### config.mk
export PLATFORM = ihp-sg13g2
export DESIGN_NAME = sum_bcd_display
export DESIGN_NICKNAME = d
export VERILOG_FILES = /design/src/rtl/sum_bcd_display.sv
export SDC_FILE = /design/constraint.sdc
export NUM_CORES = 1
export LEC_CHECK = 0
export BUFFER_PORTS_ARGS = -buffer_cell sg13g2_buf_4
export CAP_MARGIN = 20
export CORE_MARGIN = 24
export CORE_UTILIZATION = 52
export CTS_CLUSTER_DIAMETER = 200
export DETAILED_ROUTE_END_ITERATION = 8
export HOLD_SLACK_MARGIN = 0.06
export PLACE_DENSITY = 0.77
export SYNTH_ARGS = -nofsm -noshare
export SYNTH_HDL_FRONTEND = slang
export SYNTH_SLANG_ARGS = --single-unit
### constraint.sdc
create_clock -name clk -period 3.3 [get_ports clk]
set_input_delay 0.33 -clock clk [delete_from_list [all_inputs] [get_ports clk]]
set_output_delay 0.33 -clock clk [all_outputs]
set_load 0.005 [all_outputs]
### src/rtl/sum_bcd_display.sv
// Binary-to-BCD converter (iterative double-dabble) driving a 2-digit multiplexed 7-segment display.
// Define ZERO_BLANK_EN to blank a leading zero in the tens digit.
module sum_bcd_display #(
    parameter int unsigned SUM_W    = 5,
    parameter int unsigned SCAN_DIV = 50000
) (
    input  logic             clk,
    input  logic             rst_n,
    input  logic [SUM_W-1:0] sum_in,
    input  logic             sum_valid,
    output logic             sum_ready,
    output logic             busy,
    output logic [3:0]       bcd_tens,
    output logic [3:0]       bcd_ones,
    output logic [6:0]       seg,
    output logic [1:0]       an
);

    localparam int unsigned SHW   = $clog2(SUM_W + 1);
    localparam int unsigned CNT_W = $clog2(SCAN_DIV);
    localparam int unsigned DDW   = 8 + SUM_W;

    typedef enum logic [1:0] {StIdle, StShift, StDone} state_e;

    state_e           state_q, state_d;
    logic [SUM_W-1:0] sreg_q, sreg_d;
    logic [7:0]       scratch_q, scratch_d;
    logic [SHW-1:0]   bits_q, bits_d;
    logic [3:0]       tens_q, tens_d;
    logic [3:0]       ones_q, ones_d;
    logic [CNT_W-1:0] scan_q, scan_d;
    logic             sel_q, sel_d;
    logic [1:0]       an_q, an_d;
    logic [6:0]       seg_q, seg_d;
    logic [7:0]       corr;
    logic [DDW-1:0]   dabble;
    logic [6:0]       tens_seg;

    function automatic logic [6:0] decode(input logic [3:0] d);
        case (d)
            4'd0:    decode = 7'b1000000;
            4'd1:    decode = 7'b1111001;
            4'd2:    decode = 7'b0100100;
            4'd3:    decode = 7'b0110000;
            4'd4:    decode = 7'b0011001;
            4'd5:    decode = 7'b0010010;
            4'd6:    decode = 7'b0000010;
            4'd7:    decode = 7'b1111000;
            4'd8:    decode = 7'b0000000;
            4'd9:    decode = 7'b0010000;
            default: decode = 7'b1111111;
        endcase
    endfunction

    // Conversion FSM
    always_comb begin
        state_d   = state_q;
        sreg_d    = sreg_q;
        scratch_d = scratch_q;
        bits_d    = bits_q;
        tens_d    = tens_q;
        ones_d    = ones_q;
        corr      = scratch_q;
        dabble    = '0;
        unique case (state_q)
            StIdle: begin
                if (sum_valid) begin
                    sreg_d    = sum_in;
                    scratch_d = '0;
                    bits_d    = SHW'(SUM_W);
                    state_d   = StShift;
                end
            end
            StShift: begin
                if (corr[3:0] >= 4'd5) corr[3:0] = corr[3:0] + 4'd3;
                if (corr[7:4] >= 4'd5) corr[7:4] = corr[7:4] + 4'd3;
                dabble    = {corr, sreg_q} << 1;
                scratch_d = dabble[DDW-1:SUM_W];
                sreg_d    = dabble[SUM_W-1:0];
                bits_d    = bits_q - SHW'(1);
                if (bits_q == SHW'(1)) state_d = StDone;
            end
            StDone: begin
                tens_d  = scratch_q[7:4];
                ones_d  = scratch_q[3:0];
                state_d = StIdle;
            end
            default: state_d = StIdle;
        endcase
    end

    // Scan and display; an/seg follow next-state sel/bcd so they stay aligned with the registers.
    always_comb begin
        scan_d = scan_q + CNT_W'(1);
        sel_d  = sel_q;
        if (scan_q == CNT_W'(SCAN_DIV - 1)) begin
            scan_d = '0;
            sel_d  = ~sel_q;
        end
`ifdef ZERO_BLANK_EN
        tens_seg = (tens_d == 4'd0) ? 7'b1111111 : decode(tens_d);
`else
        tens_seg = decode(tens_d);
`endif
        if (sel_d) begin
            an_d  = 2'b01;
            seg_d = tens_seg;
        end else begin
            an_d  = 2'b10;
            seg_d = decode(ones_d);
        end
    end

    always_ff @(posedge clk or negedge rst_n) begin
        if (!rst_n) begin
            state_q   <= StIdle;
            sreg_q    <= '0;
            scratch_q <= '0;
            bits_q    <= '0;
            tens_q    <= '0;
            ones_q    <= '0;
            scan_q    <= '0;
            sel_q     <= 1'b0;
            an_q      <= 2'b10;
            seg_q     <= 7'b1000000;
        end else begin
            state_q   <= state_d;
            sreg_q    <= sreg_d;
            scratch_q <= scratch_d;
            bits_q    <= bits_d;
            tens_q    <= tens_d;
            ones_q    <= ones_d;
            scan_q    <= scan_d;
            sel_q     <= sel_d;
            an_q      <= an_d;
            seg_q     <= seg_d;
        end
    end

    assign sum_ready = (state_q == StIdle);
    assign busy      = (state_q != StIdle);
    assign bcd_tens  = tens_q;
    assign bcd_ones  = ones_q;
    assign an        = an_q;
    assign seg       = seg_q;

endmodule

==> results of run 1 <==
[state kept, by name, summed over array words and instances (netlist names)]
register / cells
sreg_q: 5
state_q: 2
scan_q: 16
an: 2
scratch_q: 8
bcd_ones: 4
seg: 7
bcd_tens: 4
bits_q: 3
[power groups by stage]
| stage | clock, W | sequential [W] | combinational (W) |
|---|---|---|---|
| final | 0.000237 | 0.00114 | 0.000535 |
| after global placement | 0 | 0.00115 | 0.000524 |
| after detailed placement | 0 | 0.00115 | 0.000537 |
| after floorplan | 0 | 0.00113 | 0.000358 |
| after CTS | 0.000241 | 0.00114 | 0.000540 |
| after global routing | 0.000264 | 0.00116 | 0.000601 |
[cells by family (layout without fill, tap and decap cells)]
kind of cell	count (synthesis)	in the layout	synth area share, %
flops	51	51	54.7
simple gates	91	91	17.9
xor+xnor	18	18	5.72
buf+inv	29	74	4.80
compound gates	60	60	13.0
mux	10	10	3.97
[cell type report]
class | count | area, µm²
sequential | 51 | 2500
multi-input combinational | 179 | 1850
fill | 435 | 3390
clock inverter | 5 | 27.2
clock buffer | 9 | 131
inverter | 19 | 111
timing repair buffer | 41 | 486
[per-stage QoR]
| stage | cell area, µm² | power (W) | util (%) | hold slack, ps |
|---|---|---|---|---|
| 6_report | 5110 | 0.00192 | 60.1 | 294 |
| 3_5_place_dp | 4950 | 0.00169 | 58.3 | 278 |
| 2_1_floorplan | 4570 | 0.00149 | - | 259 |
| 3_3_place_gp | 4950 | 0.00168 | 58.3 | 279 |
| 4_1_cts | 5110 | 0.00192 | 60.1 | 292 |
| 5_1_grt | 5110 | 0.00203 | 60.1 | 278 |
[cell usage in the layout (no fill, tap or decap), drive strengths merged]
cell,n
a21o,5
a21oi,14
a22oi,14
and2,6
and3,2
and4,1
buf,50
dfrbpq,51
inv,24
mux2,10
nand2,17
nand2b,9
nand3,10
nand3b,2
nand4,3
nor2,23
nor2b,4
nor3,9
nor4,3
o21ai,27
or2,2
xnor2,15
xor2,3
[critical path: stages, from the launching register on]
cell and delay [ps]:
dfrbpq_1 230, nand2b_1 210, buf_1 220, nor2_1 80
a21oi_2 110, inv_2 80, nor2_1 120, nor2b_1 80
nor4_1 160, a21oi_1 60
[routing by layer]
| metal | part of all wire [%] | vias up | global-route usage (%) |
|---|---|---|---|
| Metal1 | - | 1015 | - |
| Metal2 | 53 | 831 | 13.1 |
| Metal3 | 44 | 24 | 7.99 |
| Metal4 | 2.4 | 0 | 0.210 |
| Metal5 | 0 | - | 0 |
[path summary, 6_finish.rpt]
kind | cells after the start | end | startpoint
setup / recovery | 9 | seg[3]$_DFF_PN0_ | state_q[0]$_DFFE_PN0P_
max in group asynchronous | 4 | an[0]$_DFF_PN0_ | rst_n
hold reg to reg | 1 | scan_q[3]$_DFF_PN0_ | scan_q[3]$_DFF_PN0_
min in group asynchronous | 1 | scan_q[2]$_DFF_PN0_ | rst_n
setup reg to reg | 9 | seg[3]$_DFF_PN0_ | state_q[0]$_DFFE_PN0P_
hold / removal | 1 | scan_q[3]$_DFF_PN0_ | scan_q[3]$_DFF_PN0_
==> impl_results.md, run 1 <==
- First-pass GRT wire length: 11800 µm
- PwrDens: 375 mW/mm²
- Initial DRC count: 141
- Worst setup margin: 1820 ps
- Non-filler cells, final: just over 300
- Post-synth top area share: 54.7%
- Post-synthesis net count: around 270
- RSZ-0062 raised after global routing: no
- Yosys reg bits: 51
- Post-CTS setup buffer count: 0
- Crit path max fanout: 8
- Skew final: ~7.0 ps
- Final #Nets: 309
- Vias: 1870
- Crit path kind: flop to flop
- Part of the power in combinational logic: 27.9%
- Number of inserted diodes: 0
- Clock slew at reported path FFs: 50 ps
- Clock power frac: 12.4%
- # DRC: 0
- Fmax: between 600 and 700 MHz
- Dominant cell type by area after synthesis: dfrbpq_1
- Worst slew pin tran: 351 ps
- Root buf cell: buf_4
- Post-Syn Instances: 259
- Max-fanout violation count: 0
- FF-to-FF setup slack: around 1800 ps
- Synth Warn #: 1
- Post-Place Cells: 290
- Post-cts gate resize count: 0
- Synth cell count leaders: 51 x dfrbpq_1, 27 x o21ai_1, 22 x nor2_1, 17 x inv_1, 17 x nand2_1
- Final WL: 7100 µm
- Layout area overhead: 11.7%
- Die Span X: 142 µm
- Grt total ovfl: 0
- Top post-synthesis cells by area: dfrbpq_1 55%, o21ai_1 5.4%, xnor2_1 4.8%
- Num CTS Buffers: 9
- H-tree levels: 3
- NetSw: 0.000492 W
- I/O pins: 27
- Worst Setup Start Kind: flop
- Setup TNS: 0 ps
- Yosys cell types: 31
- Clock Tree Buf Depth: 2
- WL Metal4: between 150 and 200 µm
- Data required, critical path: approximately 3400 ps
- Worst VDD drop: about 3.3 mV
- Switching Fraction: 25.7%
- Mapped Area: 0.00457 mm²
- Max Slew Vio Count: 0
- Status: finished, final reports clean
- Fin crit period: roughly 1500 ps
- Sequential power share: 59.7%
- Final Cycle Share: around 45%
- WL per Instance: 23.4 µm
- Clk sinks: 51
- Full die area: 0.0201 mm²
- CTS tree: built
- Dpl hpwl: 5400 µm
- Worst Hold Class: flop to flop
- Vias in the first global route: about 1900
- GPL Wtd Cong: 0.498
- Internal power: roughly 0.0014 W
- Metal3 routed WL: 3140 µm
- CORE AREA: 0.00849 mm²
- Final ANT Viol Nets: 0
- Sequential share of the synthesized area: 54.7%
- Ys flop type: dfrbpq_1
- Share of cells above drive strength 1: between 10% and 20%
- Rel. slew slack: a little under nine tenths
- Most frequent cell after synthesis: dfrbpq_1
- # rows: 24
- Syn avg cell area: 17.6 µm²
- Initial antenna violation count: 0
- # Taps: 0
- Final hold violations: 0
- Clock Latency Late Sink: roughly 230 ps
- Leak Pwr: 241 nW
- Initial Util: a little over half
- Setup violations, final: 0
- Post-CTS Hold Buffers: 0
- Drt first pass iters: 4
- MaxCap Viol Count: 0
- Total track usage: 5.18%
- Port-buffer cells: 26
- Crit. End Element: flop
- Wl on Metal2: 3790 µm
- CP arrival: around 1600 ps
- Pre-CTS setup slack: 1850 ps
- Die height: 142 µm
- Pin count of the biggest net entering global routing: 9
- Vias per cell: 6.15
Power figures use the tool's default switching activity.
==> run 2, diff against run 1 <==
clock period = 1.4 ns   (was 3.3 ns; I/O delays follow)
==> run 2 against run 1 <==
Against the previous run: maximum frequency grew 16%; critical path type unchanged; setup slack lost 1700 ps; register-to-register slack lost 1700 ps; critical endpoint is now scan_q[12]$_DFF_PN0_; via count grew 4.4%; count of clock-buffer cells in the layout is the same; sequential cell count is the same.
==> impl_results.md, run 2 (synthesis gave the netlist of run 1 again) <==
- Status: finished, final reports clean
- Clock power frac: 12.2%
- Top reg by flops: scan_q
- Most frequent cells in the layout: 51 x dfrbpq_1, 37 x buf_4, 27 x o21ai_1, 25 x buf_1
- Worst Setup Start Kind: flop
- Largest register FFs: 16
- Data required, critical path: 1510 ps
- Grt total ovfl: 0
- Skew final: 5.54 ps
- WL per Instance: 23.6 µm
- # Taps: 0
- MaxCap Viol Count: 0
- Internal power: about 0.0034 W
- Initial antenna violation count: 0
- Pin count of the biggest net entering global routing: 9
- CP Cell Sequence: and4_2 > nand4_1 > nor3_2 > buf_1 > nand3_1 > xnor2_1
- NetSw: 0.00118 W
- Final Cycle Share: 91.4%
- H-tree levels: 3
- Crit. End Element: flop
- Post-CTS Hold Buffers: 0
- First-pass GRT wire length: roughly 12000 µm
- Clock Tree Buf Depth: 2
- Bufs and invs on worst path: 1
- Worst stage delay on the critical path: 240 ps
- Final #Nets: between 300 and 400
- Layout area overhead: 14.7%
- Die Span X: 142 µm
- Final Total Pwr: about 0.0045 W
- Fin crit period: approximately 1300 ps
- Max Slew Vio Count: 0
- Crit path max fanout: 7
- Total track usage: about 5.5%
- Clk sinks: 51
- Critical path's slowest cell: and4_2
- CP arrival: approximately 1400 ps
- Number of inserted diodes: 0
- Top sig layer: Metal5
- CP top delay family: simple AND/OR/NAND/NOR gates
- Port-buffer cells: 26
- # rows: 24
- Part of the power in combinational logic: 28.5%
- Worst slew pin tran: between 300 and 400 ps
- Num CTS Buffers: 9
- Final WL: 7540 µm
- Clock Latency Late Sink: 240 ps
- GPL Wtd Cong: 0.499
- Full die area: 0.0201 mm²
- Clock slew at reported path FFs: 50 ps
- Root buf cell: buf_4
- Leak Pwr: 232 nW
- Vias per cell: 6.12
- Final ANT Viol Nets: 0
- Switching Fraction: 25.9%
- WL Metal4: 214 µm
- Final hold violations: 0
- Share of cells above drive strength 1: 15.4%
- Setup TNS: 0 ps
- Die height: 142 µm
- Fmax: 782 MHz
- PwrDens: 868 mW/mm²
- Worst setup margin: ~120 ps
- I/O pins: 27
- Max-fanout violation count: 0
- # DRC: 0
- Vias: 1953
- Initial DRC count: 152
- Metal3 routed WL: 3230 µm
- Pre-CTS setup slack: 80.0 ps
- Most common cell after layout, fill and taps aside: dfrbpq_1
- Setup violations, final: 0
- Crit path kind: flop to flop
- Worst VDD drop: between 10 and 15 mV
- Wl on Metal2: 4060 µm
- CORE AREA: 0.00849 mm²
- RSZ-0062 raised after global routing: no
- Vias in the first global route: ~1900
- Rel. slew slack: 87.1%
- Sequential power share: 59.3%
- Dpl hpwl: 5600 µm
- Worst Hold Class: input port to asynchronous set/reset pin
- CTS tree: built
- Drt first pass iters: 4
- Initial Util: 53.8%
==> run 2: cell types whose count changed in the layout (fill, tap and decap cells not counted) <==
cell / previous run / this run
buf_4: 35 / 37
buf_2: 0 / 3
buf_1: 15 / 25
and4_2: 0 / 1
nand2b_1: 9 / 8
nand2b_2: 0 / 1
and4_1: 1 / 0
==> run 2: worst register-to-register path: stages (launching register included) <==
cell      delay [ps]
dfrbpq_1         230
and4_2           240
nand4_1          170
nor3_2           200
buf_1            120
nand3_1           90
xnor2_1          110
==> run 2: metrics by stage <==
step	util, %	instance area (µm²)	hold WS [ps]	instances
2_1_floorplan	-	4570	237	259
3_3_place_gp	59.1	5020	275	297
3_5_place_dp	59.1	5020	277	297
4_1_cts	60.9	5170	89.2	311
5_1_grt	61.7	5240	65.8	319
6_report	61.7	5240	105	319
==> run 2: layout make-up <==
class                   instances  area [µm²]
fillers                       432        3250
flip-flops and latches         51        2500
multi-input cells             179        1860
repair buffers                 56         615
clock buffers                   9         131
inverters                      19         111
clock inverters                 5        27.2
==> run 2: routing by layer <==
layer	GRT usage (%)	vias to the layer above
Metal5	0	-
Metal1	-	1038
Metal2	14.2	863
Metal3	8.38	49
Metal4	0	3
==> run 2: repair_timing <==
action                     CTS  global route
gates resized for setup      0             2
setup endpoints to repair    0             8
setup buffers                0             8
==> run 2: power by group through the flow <==
stage,combinational (W),clock [W],sequential (W)
6_report,0.00130,0.000553,0.00270
5_1_grt,0.00144,0.000632,0.00273
4_1_cts,0.00130,0.000576,0.00270
3_5_place_dp,0.00129,0,0.00272
3_3_place_gp,0.00126,0,0.00271
2_1_floorplan,0.000845,0,0.00266
==> run 2: final timing paths <==
path                                      from                     to  slack [ps]  cells past startpoint
max in group asynchronous                rst_n  bits_q[1]$_DFFE_PN0P_         870                      3
min in group clk                     sum_in[2]  sreg_q[2]$_DFFE_PN0P_         110                      3
hold reg to reg            scan_q[3]$_DFF_PN0_    scan_q[3]$_DFF_PN0_         280                      1
setup / recovery           scan_q[0]$_DFF_PN0_   scan_q[12]$_DFF_PN0_         120                      6
hold / removal                           rst_n  bcd_ones[3]$_DFF_PN0_         110                      1
setup reg to reg           scan_q[0]$_DFF_PN0_   scan_q[12]$_DFF_PN0_         120                      6
==> run 3, diff against run 2 <==
CORE_UTILIZATION = 35   (was 52)
PLACE_DENSITY = 0.56   (was 0.77)
==> run 3 against run 2 <==
Against the previous run: sequential power hardly changed; sequential share of layout area up 0.47 points; maximum frequency is 2.7% higher; register-to-register slack better by 30 ps; largest power group unchanged; cell count decreased by 1.3%; clock power rose by 1%; combinational power barely moved; first-iteration DRC count is 18% lower; critical path type unchanged; global-route usage decreased by 1.5 points.
==> impl_results.md, run 3 (synthesis gave the netlist of run 1 again) <==
- Status: finished, final reports clean
- Total track usage: 3.94%
- Full die area: 0.0263 mm²
- Pin count of the biggest net entering global routing: 9
- PwrDens: 873 mW/mm²
- Most common cell after layout, fill and taps aside: dfrbpq_1
- WL per Instance: 22.8 µm
- Root buf cell: buf_4
- Final Total Pwr: 0.00453 W
- Layout area overhead: 13.6%
- Post-CTS setup buffer count: 0
- Port-buffer cells: 26
- Share of cells above drive strength 1: about 14%
- Internal power: 0.00337 W
- Data required, critical path: 1520 ps
- Largest register FFs: 16
- Initial Util: 36.5%
- Crit path max fanout: 7
- Die Span X: between 150 and 200 µm
- Most frequent cells in the layout: 51 x dfrbpq_1, 35 x buf_4, 27 x o21ai_1, 23 x buf_1
- Final #Nets: 320
- Final hold violations: 0
- CP arrival: 1360 ps
- Clk sinks: between 50 and 60
- Clock Latency Late Sink: 230 ps
- GPL Wtd Cong: 0.489
- H-tree levels: 3
- Rel. slew slack: 90.4%
- Top reg by flops: scan_q
- Part of the power in combinational logic: around 28%
- Final ANT Viol Nets: 0
- Clock power frac: 12.4%
- CORE AREA: 0.0125 mm²
- Leak Pwr: 483 nW
- Max-fanout violation count: 0
- Worst VDD drop: 12.7 mV
- Initial DRC count: about 120
- Vias per cell: 5.97
- MaxCap Viol Count: 0
- Worst r2r path cells: 5
- NetSw: about 0.0012 W
- # Taps: 0
- Dpl hpwl: 5540 µm
- Drt first pass iters: 4
- Num CTS Buffers: 9
- R2r endpoint: scan_q[13]$_DFF_PN0_
- Vias: between 1500 and 2000
- Reg-to-reg startpoint: scan_q[0]$_DFF_PN0_
- Clock Tree Buf Depth: 2
- FF-to-FF setup slack: 150 ps
- Initial antenna violation count: 0
- Fin crit period: ~1200 ps
- Number of inserted diodes: 0
- Skew final: ~5.3 ps
- Max Slew Vio Count: 0
- CTS tree: built
- # rows: 29
- Sequential power share: 59.2%
- Worst Setup Start Kind: flop
- Crit. End Element: flop
- RSZ-0062 raised after global routing: no
- Die height: between 150 and 200 µm
- Final WL: 7190 µm
- First-pass GRT wire length: 11900 µm
- Setup violations, final: 0
- Switching Fraction: approximately 26%
- I/O pins: 27
- Crit path kind: flop to flop
- Setup TNS: 0 ps
- Vias in the first global route: 1951
- Clock slew at reported path FFs: 50 ps
- Worst slew pin tran: 240 ps
- Fmax: around 800 MHz
- Grt total ovfl: 0
- Final Cycle Share: 89.0%
- # DRC: 0
- Worst Hold Class: input port to asynchronous set/reset pin
## run 3: layout make-up
type,count,area [µm²]
Clock inverter,5,27.2
Clock buffer,9,131
Sequential cell,51,2500
Multi-Input combinational cell,179,1850
Inverter,19,111
Fill cell,764,7330
Timing Repair Buffer,52,572
## run 3: critical path, cell delays in order (launching register included)
cell and delay (ps):
dfrbpq_1 220, and4_1 260, nand4_1 190, nor3_2 190, nand4_1 170, xnor2_1 110
## run 3: stage by stage
step | cells | hold slack, ps | worst slack (ps) | area (µm²) | utilization, %
final | 315 | 108 | 154 | 5190 | 41.5
after detailed placement | 301 | 280 | 148 | 5030 | 40.2
after CTS | 315 | 97.4 | 129 | 5190 | 41.4
after floorplan | 259 | 237 | 143 | 4570 | -
after global routing | 315 | 87.4 | 32.4 | 5190 | 41.5
after global placement | 301 | 281 | 171 | 5030 | 40.2
## run 3: how the worst max path moves through the flow
stage | from | to | cells after the start
floorplan | scan_q[0]$_DFF_PN0_ | seg[5]$_DFF_PN0_ | 8
global placement | state_q[1]$_DFFE_PN0P_ | seg[3]$_DFF_PN0_ | 7
detailed placement | state_q[0]$_DFFE_PN0P_ | seg[3]$_DFF_PN0_ | 7
CTS | state_q[0]$_DFFE_PN0P_ | seg[6]$_DFF_PN1_ | 7
global route | scan_q[0]$_DFF_PN0_ | scan_q[13]$_DFF_PN0_ | 5
finish | scan_q[0]$_DFF_PN0_ | scan_q[13]$_DFF_PN0_ | 5
## run 3: metal layers
metal   vias to the layer above  track usage, %  wire length [µm]
Metal2                      836            9.35              3700
Metal5                        -               0                 0
Metal4                        0               0                36
Metal1                     1037               -                 -
Metal3                        6            6.70              3460
## run 3: power by group through the flow
stage                     logic, W  registers, W  clock network [W]
after CTS                  0.00130       0.00269           0.000583
after global routing       0.00144       0.00272           0.000644
after global placement     0.00128       0.00271                  0
final                      0.00129       0.00268           0.000561
after detailed placement   0.00129       0.00272                  0
after floorplan           0.000845       0.00266                  0
## run 3: timing repair
action | CTS | global route
endpoints found under the setup margin | 0 | 2
hold buffers | 0 | 0
gates resized for setup | 0 | 1
